===== src/rtl/ycbcr2rgb_if.sv =====
// ycbcr2rgb_if: YCbCr pixel/timing in and RGB pixel/timing out for the colour-space converter.
interface ycbcr2rgb_if;
    logic [7:0] y, cb, cr;
    logic in_hsync, in_vsync, in_en;
    logic [7:0] r, g, b;
    logic out_hsync, out_vsync, out_en;
    modport master(output y, cb, cr, in_hsync, in_vsync, in_en, input r, g, b, out_hsync, out_vsync, out_en);
    modport slave(input y, cb, cr, in_hsync, in_vsync, in_en, output r, g, b, out_hsync, out_vsync, out_en);
endinterface


===== src/rtl/ycbcr2rgb.sv =====
// ycbcr2rgb: 4-stage BT.601 limited-range YCbCr to full-range RGB with rounding and clamping.
module ycbcr2rgb #(
    parameter int K_Y   = 298,
    parameter int K_RCR = 409,
    parameter int K_GCB = 100,
    parameter int K_GCR = 208,
    parameter int K_BCB = 516
) (
    input logic clk,
    input logic rst,
    ycbcr2rgb_if.slave v
);
    localparam logic signed [11:0] k_y   = 12'(K_Y);
    localparam logic signed [11:0] k_rcr = 12'(K_RCR);
    localparam logic signed [11:0] k_gcb = 12'(K_GCB);
    localparam logic signed [11:0] k_gcr = 12'(K_GCR);
    localparam logic signed [11:0] k_bcb = 12'(K_BCB);
    logic signed [9:0] d_y, d_cb, d_cr;
    logic signed [19:0] p_y, p_rcr, p_gcb, p_gcr, p_bcb;
    logic signed [19:0] s_r, s_g, s_b;
    logic [2:0] t1, t2, t3;
    // (s + 128) >> 8: bit 20 is the sign, bits 19:16 nonzero means the result exceeds 255
    function automatic logic [7:0] sat(input logic signed [19:0] s);
        logic [20:0] t;
        t = {s[19], s} + 21'd128;
        return t[20] ? 8'd0 : |t[19:16] ? 8'hff : t[15:8];
    endfunction
    always_ff @(posedge clk) begin
        if (rst) begin
            {d_y, d_cb, d_cr} <= '0;
            {p_y, p_rcr, p_gcb, p_gcr, p_bcb} <= '0;
            {s_r, s_g, s_b} <= '0;
            {t1, t2, t3} <= '0;
            {v.r, v.g, v.b} <= '0;
            {v.out_hsync, v.out_vsync, v.out_en} <= '0;
        end else begin
            d_y <= $signed({2'b0, v.y}) - 10'sd16;
            d_cb <= $signed({2'b0, v.cb}) - 10'sd128;
            d_cr <= $signed({2'b0, v.cr}) - 10'sd128;
            p_y <= 20'(k_y * d_y);
            p_rcr <= 20'(k_rcr * d_cr);
            p_gcb <= 20'(k_gcb * d_cb);
            p_gcr <= 20'(k_gcr * d_cr);
            p_bcb <= 20'(k_bcb * d_cb);
            s_r <= p_y + p_rcr;
            s_g <= p_y - p_gcb - p_gcr;
            s_b <= p_y + p_bcb;
            t1 <= {v.in_hsync, v.in_vsync, v.in_en};
            t2 <= t1;
            t3 <= t2;
            {v.out_hsync, v.out_vsync, v.out_en} <= t3;
            v.r <= t3[0] ? sat(s_r) : 8'd0;
            v.g <= t3[0] ? sat(s_g) : 8'd0;
            v.b <= t3[0] ? sat(s_b) : 8'd0;
        end
    end
endmodule


===== src/flat_wrapper.sv =====
// flat-port wrapper written by rule: the top's interface ports become plain ports
module ycbcr2rgb_flat 
#(
    parameter int K_Y   = 298,
    parameter int K_RCR = 409,
    parameter int K_GCB = 100,
    parameter int K_GCR = 208,
    parameter int K_BCB = 516
)
  (clk, rst, v_y, v_cb, v_cr, v_in_hsync, v_in_vsync, v_in_en, v_r, v_g, v_b, v_out_hsync, v_out_vsync, v_out_en);
  ycbcr2rgb_if v_i ();
  input logic clk;
  input logic rst;
  input wire logic [$bits(v_i.y)-1:0] v_y;
  input wire logic [$bits(v_i.cb)-1:0] v_cb;
  input wire logic [$bits(v_i.cr)-1:0] v_cr;
  input wire logic [$bits(v_i.in_hsync)-1:0] v_in_hsync;
  input wire logic [$bits(v_i.in_vsync)-1:0] v_in_vsync;
  input wire logic [$bits(v_i.in_en)-1:0] v_in_en;
  output wire logic [$bits(v_i.r)-1:0] v_r;
  output wire logic [$bits(v_i.g)-1:0] v_g;
  output wire logic [$bits(v_i.b)-1:0] v_b;
  output wire logic [$bits(v_i.out_hsync)-1:0] v_out_hsync;
  output wire logic [$bits(v_i.out_vsync)-1:0] v_out_vsync;
  output wire logic [$bits(v_i.out_en)-1:0] v_out_en;
  assign v_i.y = v_y;
  assign v_i.cb = v_cb;
  assign v_i.cr = v_cr;
  assign v_i.in_hsync = v_in_hsync;
  assign v_i.in_vsync = v_in_vsync;
  assign v_i.in_en = v_in_en;
  assign v_r = v_i.r;
  assign v_g = v_i.g;
  assign v_b = v_i.b;
  assign v_out_hsync = v_i.out_hsync;
  assign v_out_vsync = v_i.out_vsync;
  assign v_out_en = v_i.out_en;
  ycbcr2rgb #(.K_Y(K_Y), .K_RCR(K_RCR), .K_GCB(K_GCB), .K_GCR(K_GCR), .K_BCB(K_BCB)) u_core (.clk(clk), .rst(rst), .v(v_i));
endmodule

===== config.mk =====
export PLATFORM = ihp-sg13g2
export DESIGN_NAME = ycbcr2rgb_flat
export DESIGN_NICKNAME = d
export VERILOG_FILES = /design/src/rtl/ycbcr2rgb_if.sv /design/src/rtl/ycbcr2rgb.sv /design/src/flat_wrapper.sv
export SDC_FILE = /design/constraint.sdc
export NUM_CORES = 1
export LEC_CHECK = 0
export CAP_MARGIN = 10
export CORE_UTILIZATION = 25
export CTS_CLUSTER_DIAMETER = 200
export CTS_CLUSTER_SIZE = 8
export DETAILED_ROUTE_END_ITERATION = 16
export DONT_BUFFER_PORTS = 1
export SLEW_MARGIN = 30
export SYNTH_ARGS = -nofsm -noshare
export SYNTH_HDL_FRONTEND = slang
export SYNTH_SLANG_ARGS = --single-unit

===== constraint.sdc =====
create_clock -name clk -period 2.35 [get_ports clk]
set_input_delay 0.1175 -clock clk [delete_from_list [all_inputs] [get_ports clk]]
set_output_delay 0.1175 -clock clk [all_outputs]
set_load 0.01 [all_outputs]

==> results of run 1 <==
-- worst register-to-register path, delay by kind of cell (launching register included) --
family / cells / stage delay (ns)
muxes: 1 / 0.20
AOI/OAI and AO/OA: 7 / 1.00
DFF: 1 / 0.19
and+or+nand+nor: 3 / 0.37
buffers and inverters: 3 / 0.30
xor gates and xnor gates: 2 / 0.24
-- flip-flops by register name, summed over array words and instances, names as in the netlist --
signal,count
u_core.p_gcb,9
u_core.t3,3
u_core.p_gcr,12
u_core.v.r,8
u_core.v.b,8
u_core.d_cb,8
u_core.p_y,17
u_core.s_r,13
u_core.p_bcb,16
u_core.d_y,9
u_core.v.out_en,1
u_core.v.out_vsync,1
u_core.s_b,13
u_core.d_cr,8
u_core.s_g,13
u_core.v.out_hsync,1
u_core.p_rcr,14
u_core.t2,3
u_core.t1,3
u_core.v.g,8
-- power groups by stage --
stage	Sequential (mW)	Clock (mW)	Combinational, mW
CTS	4.44	4.23	2.07
global placement	4.46	0	1.87
detailed placement	4.47	0	1.93
finish	4.44	4.16	2.19
global route	4.47	4.36	2.45
floorplan	4.36	0	1.72
-- per-layer routing --
layer	share of wire [%]	up-vias	track usage, %
Metal5	0.055	-	0
Metal1	-	6060	-
Metal4	4.1	2	0.101
Metal3	46	350	8.46
Metal2	50	5030	11.8
-- timing repair --
action	CTS	global route
resized for setup	2	15
setup endpoints to repair	4	12
hold endpoints to repair	37	0
setup buffers	31	21
hold buffers	41	0
pin swaps	12	24
-- area by class of cell --
class                   count  area share, %
clock buffers              50           8.32
clock inverters             8          0.162
inverters                  62           1.27
multi-input cells        1271           47.5
flip-flops and latches    168           30.7
tie cells                 168           4.55
repair buffers            221           7.47
-- cells in the final DEF, fill, tap and decap left out, types with 2 or more instances in the layout --
cell,Yosys,layout
nor4_1,13,12
mux2_1,19,19
xor2_1,37,37
nand3b_1,6,6
o21ai_1,150,150
dfrbpq_1,168,166
dfrbpq_2,0,2
a21oi_2,2,5
or3_1,5,5
a22oi_1,27,27
xnor2_1,160,160
buf_16,0,49
and4_1,3,3
nor2_1,222,221
nand2b_1,35,35
nand4_1,17,17
dlygate4sd3_1,0,41
inv_1,61,69
nand3_1,47,47
and2_1,40,40
a21oi_1,135,132
and3_1,6,6
tiehi,1,168
a21o_1,42,42
buf_2,12,11
a221oi_1,32,32
nor2b_1,73,72
nand2_1,131,131
or2_1,19,19
buf_1,149,169
nor3_1,47,46
-- cell families (layout without fill, tap and decap cells) --
kind of cell / Yosys count / count (layout) / synth area share (%)
compound gates: 388 / 388 / 17.3
buf+inv: 232 / 341 / 7.50
flops: 168 / 168 / 36.4
other cells: 1 / 168 / 0.0321
simple gates: 666 / 666 / 24.5
xor+xnor: 197 / 197 / 12.6
mux: 20 / 20 / 1.69
-- through the flow --
| step | worst slack [ns] | hold slack [ns] |
|---|---|---|
| 6_report | -0.0640 | -0.0800 |
| 3_3_place_gp | 0.0245 | 0.176 |
| 4_1_cts | -0.00773 | -0.0541 |
| 3_5_place_dp | -0.109 | 0.176 |
| 5_1_grt | -0.213 | -0.0467 |
| 2_1_floorplan | -0.0725 | 0.170 |
-- how the worst min path moves through the flow --
stage               slack (ns)                        end     from  depth (start not counted)
floorplan                 0.17  u_core.d_cb[7]$_SDFF_PP0_  v_cb[7]                          1
global placement          0.18  u_core.d_cr[7]$_SDFF_PP0_  v_cr[7]                          1
detailed placement        0.18  u_core.d_cr[7]$_SDFF_PP0_  v_cr[7]                          1
CTS                      -0.05   u_core.s_g[9]$_SDFF_PP0_      rst                          1
global route             -0.05   u_core.s_g[9]$_SDFF_PP0_      rst                          1
finish                   -0.08   u_core.s_g[9]$_SDFF_PP0_      rst                          1
==> reports/metrics.csv, run 1 <==
stage;metric;value;unit
status;status;complete, but fails checks;
status;violations;hold timing, fanout limit, setup timing;
setup_path;crit_cells;16;
placed_design;gp_congestion;0.473;
sta;holdWs;-0.0800;ns
finish;finalCoreUtilization;29.9;%
finish;stdcell_count;1948;
finish;design_area;26800;um2
setup_path;r2r_end;u_core.s_g[17]$_SDFF_PP0_;
sta;period_minus_slack;2.41;ns
sta;max_freq;414;MHz
setup_path;path_delay_family;compound AO/OA/AOI/OAI gates;
sta;drv_fanout;1;
pwr;p_int;8.27;mW
pwr;p_seq_share;41.1;%
pwr;swShare;23.3;%
pwr;switching_power;2.51;mW
global_route;grt_start_max_net_pins;100;
yosys;ys_seq_area_share;36.4;%
drt;drt_first_iter_violations;693;
drt;dr_wl_metal4;1.81;mm
clock_network;cts_buffers;49;
setup_path;cp_num_buf_inv;3;
global_route;grt-ovfl-total;0;
drt;drtAntennaViolNets;0;
setup_path;crit_chain;xor2_1, xnor2_1, buf_2, a21oi_1, a22oi_1, and3_1, a221oi_1, buf_2, buf_1, nor2_1, a21o_1, nand4_1, a221oi_1, o21ai_1, a221oi_1, mux2_1;
finish;multi_input_area;12700;um2
finish;drive_above_1_share;3.85;%
drt;wirelength;43.8;mm
yosys;yosysMostFrequentCell;nor2_1;
placed_design;postPlaceCellArea;23400;um2
pwr;p_leak;4060;nW
global_route;grt_first_pass_wirelength;68.6;mm
setup_path;crit_fanout;4;
setup_path;startpoint_type;flip-flop;
pwr;p_clk_share;38.5;%
drt;wl_metal2;21.9;mm
global_route;antenna_found_initial;0;
sta;fin_skew;0.0215;ns
setup_path;r2r_slack;-0.06;ns
floorplan;design.core.area;89700;um2
yosys;yosys.area.top_type;dfrbpq_1;
global_route;grt.total_usage;5.01;%
yosys;syn_avg_cell_area;13.5;um2
clock_network;cts.path.max_buffers;3;
sta;tns;-0.113;ns
pwr;p_comb_share;20.3;%
sta;grt_setup_unrepaired;true;
yosys;synth_top_area_share;36.4;%
clock_network;worstSkewPairLatency;0.30;ns
setup_path;crit_path_end_kind;flip-flop;
floorplan;fp-row-count;79;
drt;drc;0;
floorplan;die_area;113000;um2
setup_path;cp.arrival;2.60;ns
sta;finalSetupViolations;4;
yosys;ys.flop_type;dfrbpq_1;
finish;n_antenna_cell;0;
drt;vias;11400;
clock_network;cts.clk_slew.worst_paths;0.02;ns
sta;drv_slew;0;
drt;drt-wirelength-per-cell;22.5;um
finish;n_fill_cell;6045;
drt;wl_metal3;20.1;mm
placed_design;numPortBuffers;0;
floorplan;die_h;336;um
pwr;p_total;10.8;mW
finish;nets;1970;
yosys;synth_commonest_cells;222 x nor2_1, 168 x dfrbpq_1, 160 x xnor2_1, 150 x o21ai_1, 149 x buf_1;
yosys;syn_inst;1672;
sta;finalHoldViolCount;69;
floorplan;taps;0;
finish;seqCellArea;8230;um2
setup_path;slowest_delay;0.24;ns
setup_path;endpoint;u_core.s_g[17]$_SDFF_PP0_;
finish;syn2layout_area_growth;18.5;%
placed_design;dp_hpwl;33.2;mm
global_route;grt_pass1_vias;11100;
yosys;ys_warn_count;1;
sta;finalCritPeriodShare;103;%
clock_network;cts_tree;done;
sta;worst_pin_slew;0.331;ns
yosys;ys_ff_latch;168;
setup_path;reg2regPathDepth;16;
drt;drt-vias-per-instance;5.87;
setup_path;slowest_stage;a221oi_1;
floorplan;die_w;336;um
sta;postLayoutSetupSlackWorst;-0.0640;ns
setup_path;worst-setup-path-type;reg2reg;
setup_path;startpoint;u_core.p_gcb[7]$_SDFF_PP0_;
setup_path;crit_required;2.53;ns
pwr;powerDensity;403;nW/um2
setup_path;cp_common_cell;a221oi_1;
floorplan;ios;56;
min_path;hp-class;in2reg;
placed_design;dpl.cell_count;1797;
flow_run;cap_violations;0;
yosys;synthTopCellsByArea;dfrbpq_1 36%, xnor2_1 10%, nor2_1 7.1%, o21ai_1 6.0%, a21oi_1 5.4%;
floorplan;start_util;25.2;%
clock_network;clkSinkCount;168;
sta;slew-limit-headroom;86.8;%
pwr;ir_drop;13.3;mV
yosys;syn-cell-area;22600;um2
setup_path;reg2reg_from;u_core.p_gcb[7]$_SDFF_PP0_;
drt;dr.pass1.iters;5;
clock_network;clock-root-buffer;buf_16;
clock_network;htree_levels;5;
yosys;yosysUniqueCellTypes;34;
No activity file was read; power rests on OpenSTA's default activity.
==> inputs of run 2 (changes only) <==
--- a/config.mk
+++ b/config.mk
@@ -11,6 +11,7 @@
 export CTS_CLUSTER_SIZE = 8
 export DETAILED_ROUTE_END_ITERATION = 16
 export DONT_BUFFER_PORTS = 1
+export SKIP_CTS_REPAIR_TIMING = 1
 export SLEW_MARGIN = 30
 export SYNTH_ARGS = -nofsm -noshare
 export SYNTH_HDL_FRONTEND = slang
==> run 2 against run 1 <==
Against the previous run:
- the run still ends with hold timing, fanout limit, setup timing unresolved
- core utilization shrank 0.33 points
- worst hold slack lost 0.011 ns
- critical path depth shrank 2
==> reports/metrics.csv, run 2 (same netlist as run 1, synthesis figures left out) <==
stage;metric;value;unit
pwr;p_clk_share;39.0;%
global_route;grt_first_pass_wirelength;67.0;mm
sta;drv_slew;0;
setup_path;cp_common_cell;a221oi_1;
floorplan;die_area;113000;um2
pwr;p_comb_share;19.4;%
finish;top_register;u_core.p_y;
sta;finalCritPeriodShare;105;%
min_path;min_delay_worst_endpoint;u_core.t3[0]$_SDFF_PP0_;
global_route;grt_use_metal4;0.0638;%
clock_network;clock-root-buffer;buf_16;
setup_path;r2r_end;u_core.s_g[17]$_SDFF_PP0_;
setup_path;crit_fanout;5;
sta;slew-limit-headroom;86.8;%
sta;tns;-0.122;ns
finish;final_cell_mix;221 x nor2_1, 168 x tiehi, 164 x dfrbpq_1;
floorplan;ios;56;
sta;grt_setup_unrepaired;true;
setup_path;crit_required;2.52;ns
placed_design;gp_congestion;0.473;
pwr;powerDensity;402;nW/um2
placed_design;numPortBuffers;0;
finish;finalCoreUtilization;29.5;%
min_path;min_from;rst;
status;violations;hold timing, fanout limit, setup timing;
sta;postLayoutSetupSlackWorst;-0.107;ns
placed_design;dp_hpwl;33.2;mm
setup_path;slowest_delay;0.25;ns
setup_path;startpoint_type;flip-flop;
sta;worst_pin_slew;0.330;ns
global_route;top_usage_layer;Metal2;
sta;fin_skew;0.0139;ns
floorplan;die_h;336;um
floorplan;taps;0;
clock_network;cts.path.max_buffers;3;
clock_network;cts_buffers;49;
setup_path;crit_path_end_kind;flip-flop;
clock_network;htree_levels;5;
finish;n_fill_cell;6043;
status;status;complete, but fails checks;
global_route;grt-ovfl-total;0;
pwr;swShare;23.0;%
clock_network;clkSinkCount;168;
sta;finalHoldViolCount;55;
setup_path;reg2reg_from;u_core.p_gcr[5]$_SDFF_PP0_;
pwr;switching_power;2.45;mW
setup_path;r2r_slack;-0.11;ns
clock_network;cts_tree;done;
global_route;antenna_found_initial;0;
global_route;metal3_usage;8.38;%
drt;drtAntennaViolNets;0;
sta;max_freq;407;MHz
drt;wirelength;42.6;mm
pwr;ir_drop;6.85;mV
global_route;grt_pass1_vias;10800;
drt;dr.pass1.iters;6;
floorplan;start_util;25.2;%
setup_path;path_delay_family;compound AO/OA/AOI/OAI gates;
pwr;p_leak;4080;nW
setup_path;slowest_stage;a221oi_1;
pwr;p_int;8.21;mW
finish;drive_above_1_share;4.13;%
setup_path;startpoint;u_core.p_gcr[5]$_SDFF_PP0_;
min_path;min_path_cells;1;
finish;nets;1935;
clock_network;worstSkewPairLatency;0.30;ns
flow_run;cap_violations;0;
global_route;grt.total_usage;4.90;%
setup_path;worst-setup-path-type;reg2reg;
drt;drc;0;
global_route;metal2_usage;11.4;%
clock_network;cts.clk_slew.worst_paths;0.02;ns
finish;syn2layout_area_growth;17.1;%
sta;drv_fanout;1;
setup_path;crit_chain;nor2_2, o21ai_1, buf_2, a21oi_1, a22oi_1, nand3_1, a21o_1, a221oi_1, or2_2, nand4_1, a221oi_1, o21ai_1, a221oi_1, mux2_1;
setup_path;cp.arrival;2.63;ns
floorplan;die_w;336;um
sta;holdWs;-0.0914;ns
drt;drt_first_iter_violations;602;
min_path;hp-class;in2reg;
finish;n_antenna_cell;0;
global_route;grt_start_max_net_pins;140;
sta;finalSetupViolations;2;
drt;vias;11300;
setup_path;reg2regPathDepth;14;
finish;top_regs;u_core.p_y: 17 flops, u_core.p_bcb: 16 flops, u_core.p_rcr: 14 flops;
sta;period_minus_slack;2.46;ns
drt;drt-wirelength-per-cell;22.3;um
pwr;p_seq_share;41.6;%
finish;layout_commonest_cell;nor2_1;
finish;largest_register_ffs;17;
drt;drt-vias-per-instance;5.89;
floorplan;fp-row-count;79;
setup_path;cp_num_buf_inv;1;
floorplan;design.core.area;89700;um2
==> run 2: cell types whose count changed in the layout (fill, tap and decap cells not counted), moves of 2 or more <==
cell	delta
dfrbpq_1	-2
nand2_1	-2
buf_1	-30
dfrbpq_2	+2
dlygate4sd3_1	-6
nand2_2	+2
==> run 2: power groups by stage <==
stage	Clock [mW]	Sequential [mW]	Combinational, mW
3_3_place_gp	0	4.46	1.87
4_1_cts	4.23	4.44	1.94
2_1_floorplan	0	4.36	1.72
3_5_place_dp	0	4.47	1.93
5_1_grt	4.36	4.47	2.32
6_report	4.16	4.44	2.07
==> run 2: worst max-delay path by stage <==
stage                           endpoint  slack (ns)  depth (start not counted)
3_3_place_gp   u_core.s_g[17]$_SDFF_PP0_        0.02                         15
5_1_grt        u_core.s_g[17]$_SDFF_PP0_       -0.29                         14
6_report       u_core.s_g[17]$_SDFF_PP0_       -0.11                         14
2_1_floorplan  u_core.s_g[17]$_SDFF_PP0_       -0.07                         18
3_5_place_dp   u_core.s_g[17]$_SDFF_PP0_       -0.11                         15
4_1_cts        u_core.s_g[17]$_SDFF_PP0_       -0.12                         15
==> run 2: final cells by class <==
class	instances	area (um2)	area share, %
clock buffer	50	2230	8.41
clock inverter	8	43.5	0.164
sequential	168	8240	31.1
timing repair buffer	186	1700	6.40
tie	168	1220	4.60
inverter	62	339	1.28
multi-input combinational	1271	12700	48.1
==> run 2: through the flow <==
stage	total power, mW	cells	setup slack, ns	hold WS, ns	instance area (um2)
2_1_floorplan	6.07	1839	-0.0725	0.170	23800
3_3_place_gp	6.33	1797	0.0245	0.176	23400
3_5_place_dp	6.39	1797	-0.109	0.176	23400
4_1_cts	10.6	1855	-0.118	-0.168	25700
5_1_grt	11.1	1913	-0.290	0.00333	26500
6_report	10.7	1913	-0.107	-0.0914	26500
==> run 2: metal layers <==
metal   wire length (um)  part of all wire (%)
Metal3             19900                    47
Metal4              1550                   3.6
Metal2             21200                    50
Metal5                 0                     0
==> run 2: worst register-to-register path, delay by kind of cell, from the launching register on <==
kind,cells,stage delay [ns]
DFF,1,0.20
and+or+nand+nor,4,0.49
buffers and inverters,1,0.13
AOI/OAI and AO/OA,8,1.33
muxes,1,0.20
==> inputs of run 3 (changes only) <==
--- a/config.mk
+++ b/config.mk
@@ -5,6 +5,7 @@
 export SDC_FILE = /design/constraint.sdc
 export NUM_CORES = 1
 export LEC_CHECK = 0
+export ABC_AREA = 1
 export CAP_MARGIN = 10
 export CORE_UTILIZATION = 25
 export CTS_CLUSTER_DIAMETER = 200
==> run 3 against run 2 <==
Against the previous run:
- routed wire length fell by 23%
- cell count fell by 13%
- non-clock buffer count fell by 114
- critical path depth grew 13
- power is 6.2% lower
- design area fell by 12%
- critical path type unchanged
- sequential share of layout area is 4.2 points higher
- sequential cell count is the same
- global-route usage decreased by 0.65 points
- die area down 12%
- synthesized cell count down 15%
- the flow finishes with violations (fanout limit)
- largest power group unchanged
- core utilization grew 0.84 points
==> reports/metrics.csv, run 3 <==
stage;metric;value;unit
status;status;complete, but fails checks;
status;violations;fanout limit;
yosys;ys_ff_latch;168;
drt;dr_wl_metal4;555;um
finish;design_area;23400;um2
finish;largest_register_ffs;17;
yosys;yosysUniqueCellTypes;35;
finish;drive_above_1_share;7.67;%
yosys;synth_top_area_share;42.1;%
drt;dr.pass1.iters;4;
placed_design;numPortBuffers;0;
finish;syn2layout_area_growth;19.7;%
yosys;yosysMostFrequentCell;nand2_1;
yosys;ys_warn_count;1;
drt;drc;0;
placed_design;gp_congestion;0.477;
yosys;ys_seq_area_share;42.1;%
pwr;ir_drop;19.2;mV
floorplan;die_h;315;um
setup_path;r2r_slack;0.18;ns
global_route;grt_start_max_net_pins;97;
global_route;grt.total_usage;4.25;%
pwr;p_leak;3480;nW
global_route;grt_first_pass_wirelength;50.5;mm
floorplan;fp-row-count;73;
finish;top_register;u_core.p_y;
placed_design;dp_hpwl;24.8;mm
floorplan;ios;56;
sta;period_minus_slack;2.17;ns
sta;drv_fanout;3;
setup_path;crit_fanout;5;
setup_path;worst-setup-path-type;reg2reg;
clock_network;cts.path.max_buffers;3;
drt;drt_first_iter_violations;345;
flow_run;cap_violations;0;
floorplan;die_w;315;um
floorplan;die_area;99000;um2
sta;holdWs;0.0625;ns
yosys;syn_inst;1422;
clock_network;cts.clk_slew.worst_paths;0.02;ns
drt;drt-wirelength-per-cell;19.8;um
drt;drt-vias-per-instance;5.29;
drt;wirelength;33.0;mm
sta;tns;0;ns
drt;top_layer_used;Metal4;
placed_design;postPlaceCellArea;20300;um2
global_route;antenna_found_initial;0;
sta;slew-limit-headroom;87.9;%
yosys;syn-cell-area;19600;um2
sta;finalHoldViolCount;0;
finish;layout_commonest_cell;nand2_1;
pwr;powerDensity;427;nW/um2
setup_path;startpoint_type;flip-flop;
yosys;synth_commonest_cells;233 x nand2_1, 174 x nor2_1, 168 x dfrbpq_1, 139 x inv_1, 121 x a21oi_1;
finish;stdcell_count;1669;
sta;fin_skew;0.00776;ns
finish;nets;1692;
sta;drv_slew;0;
drt;vias;8830;
yosys;ys.flop_type;dfrbpq_1;
sta;finalSetupViolations;0;
yosys;yosys.area.top_type;dfrbpq_1;
clock_network;clkSinkCount;168;
yosys;syn_avg_cell_area;13.8;um2
clock_network;worstSkewPairLatency;0.29;ns
finish;n_antenna_cell;0;
sta;max_freq;461;MHz
floorplan;start_util;25.4;%
min_path;hp-class;in2reg;
sta;worst_pin_slew;0.303;ns
clock_network;cts_tree;done;
floorplan;design.core.area;77100;um2
setup_path;crit_path_end_kind;flip-flop;
placed_design;dpl.cell_count;1554;
drt;wl_metal3;15.9;mm
yosys;synthTopCellsByArea;dfrbpq_1 42%, nand2_1 8.6%, xnor2_1 8.3%, nor2_1 6.5%, a21oi_1 5.6%;
clock_network;htree_levels;5;
drt;wl_metal2;16.5;mm
clock_network;cts_buffers;49;
global_route;grt_pass1_vias;8724;
finish;top_regs;u_core.p_y: 17 flops, u_core.p_bcb: 16 flops, u_core.p_rcr: 14 flops;
clock_network;clock-root-buffer;buf_16;
setup_path;cp.arrival;2.34;ns
drt;drtAntennaViolNets;0;
finish;final_cell_mix;231 x nand2_1, 173 x nor2_1, 168 x tiehi;
floorplan;taps;0;
sta;grt_setup_unrepaired;true;
sta;finalCritPeriodShare;92.2;%
global_route;grt-ovfl-total;0;
setup_path;crit_required;2.52;ns
## run 3: cell count changes after synthesis, moves of 21 or more
| cell | before | now |
|---|---|---|
| a21o_1 | 42 | 5 |
| a221oi_1 | 32 | 1 |
| and2_1 | 40 | 18 |
| buf_1 | 149 | 34 |
| inv_1 | 61 | 139 |
| nand2_1 | 131 | 233 |
| nand2_2 | 0 | 31 |
| nor2_1 | 222 | 174 |
| nor2b_1 | 73 | 102 |
| nor3_1 | 47 | 26 |
| o21ai_1 | 150 | 75 |
| xnor2_1 | 160 | 112 |
## run 3: layout make-up
class | count | area (um2)
Fill cell | 5150 | 53700
Multi-Input combinational cell | 1056 | 9910
Sequential cell | 168 | 8250
Clock buffer | 49 | 2220
Tie cell | 168 | 1220
Timing Repair Buffer | 72 | 933
Inverter | 148 | 833
Clock inverter | 8 | 43.5
## run 3: metrics by stage
stage	setup WS, ns	power [mW]	utilization, %
floorplan	0.377	5.56	-
global placement	0.187	5.75	26.3
detailed placement	0.103	5.79	26.3
CTS	0.0872	9.98	29.2
global route	-0.0265	10.4	30.4
finish	0.183	10.0	30.4
## run 3: worst paths after layout
check,to,cells past startpoint,from
setup / recovery,u_core.p_y[15]$_SDFF_PP0_,27,u_core.d_y[5]$_SDFF_PP0_
hold reg to reg,u_core.t3[2]$_SDFF_PP0_,1,u_core.t2[2]$_SDFF_PP0_
hold / removal,u_core.s_g[7]$_SDFF_PP0_,3,rst
setup reg to reg,u_core.p_y[15]$_SDFF_PP0_,27,u_core.d_y[5]$_SDFF_PP0_
## run 3: cell families after synthesis
family                    count (synthesis)  synth area share [%]
and+or+nand+nor                         687                  28.9
AOI/OAI and AO/OA                       216                  10.3
buffers and inverters                   197                  7.27
DFF                                     168                  42.1
xor gates and xnor gates                153                  11.4
other                                     1                0.0371
## run 3: report_power, final
part           switching, mW  internal [mW]
registers              0.143           4.26
clock network           1.12           3.03
logic                  0.818          0.620
total                   2.08           7.91
## run 3: per-layer routing
metal	up-vias	GRT usage [%]
Metal5	-	0
Metal4	0	0.0301
Metal3	124	7.80
Metal2	3788	9.25
Metal1	4918	-
## run 3: worst max-delay path, stage by stage, from the launching register on
cell and delay [ns]:
dfrbpq_2 0.21, inv_2 0.06, nand2_1 0.06, nand3_1 0.14, nand2_2 0.08, nand2_1 0.07, nand2_1 0.05, nand2_2 0.05
nand3_1 0.05, buf_4 0.10, buf_1 0.08, nand2_1 0.07, nand2_1 0.04, nand2_1 0.06, nor2_2 0.09, a21oi_2 0.06
o21ai_1 0.16, nand2_2 0.08, nand2_2 0.05, nand2_2 0.05, nand2_2 0.05, nand2_2 0.06, nand2_2 0.05, nand2_2 0.06
nand2_2 0.04, nand2_1 0.06, nand2b_2 0.03, nor2b_2 0.09
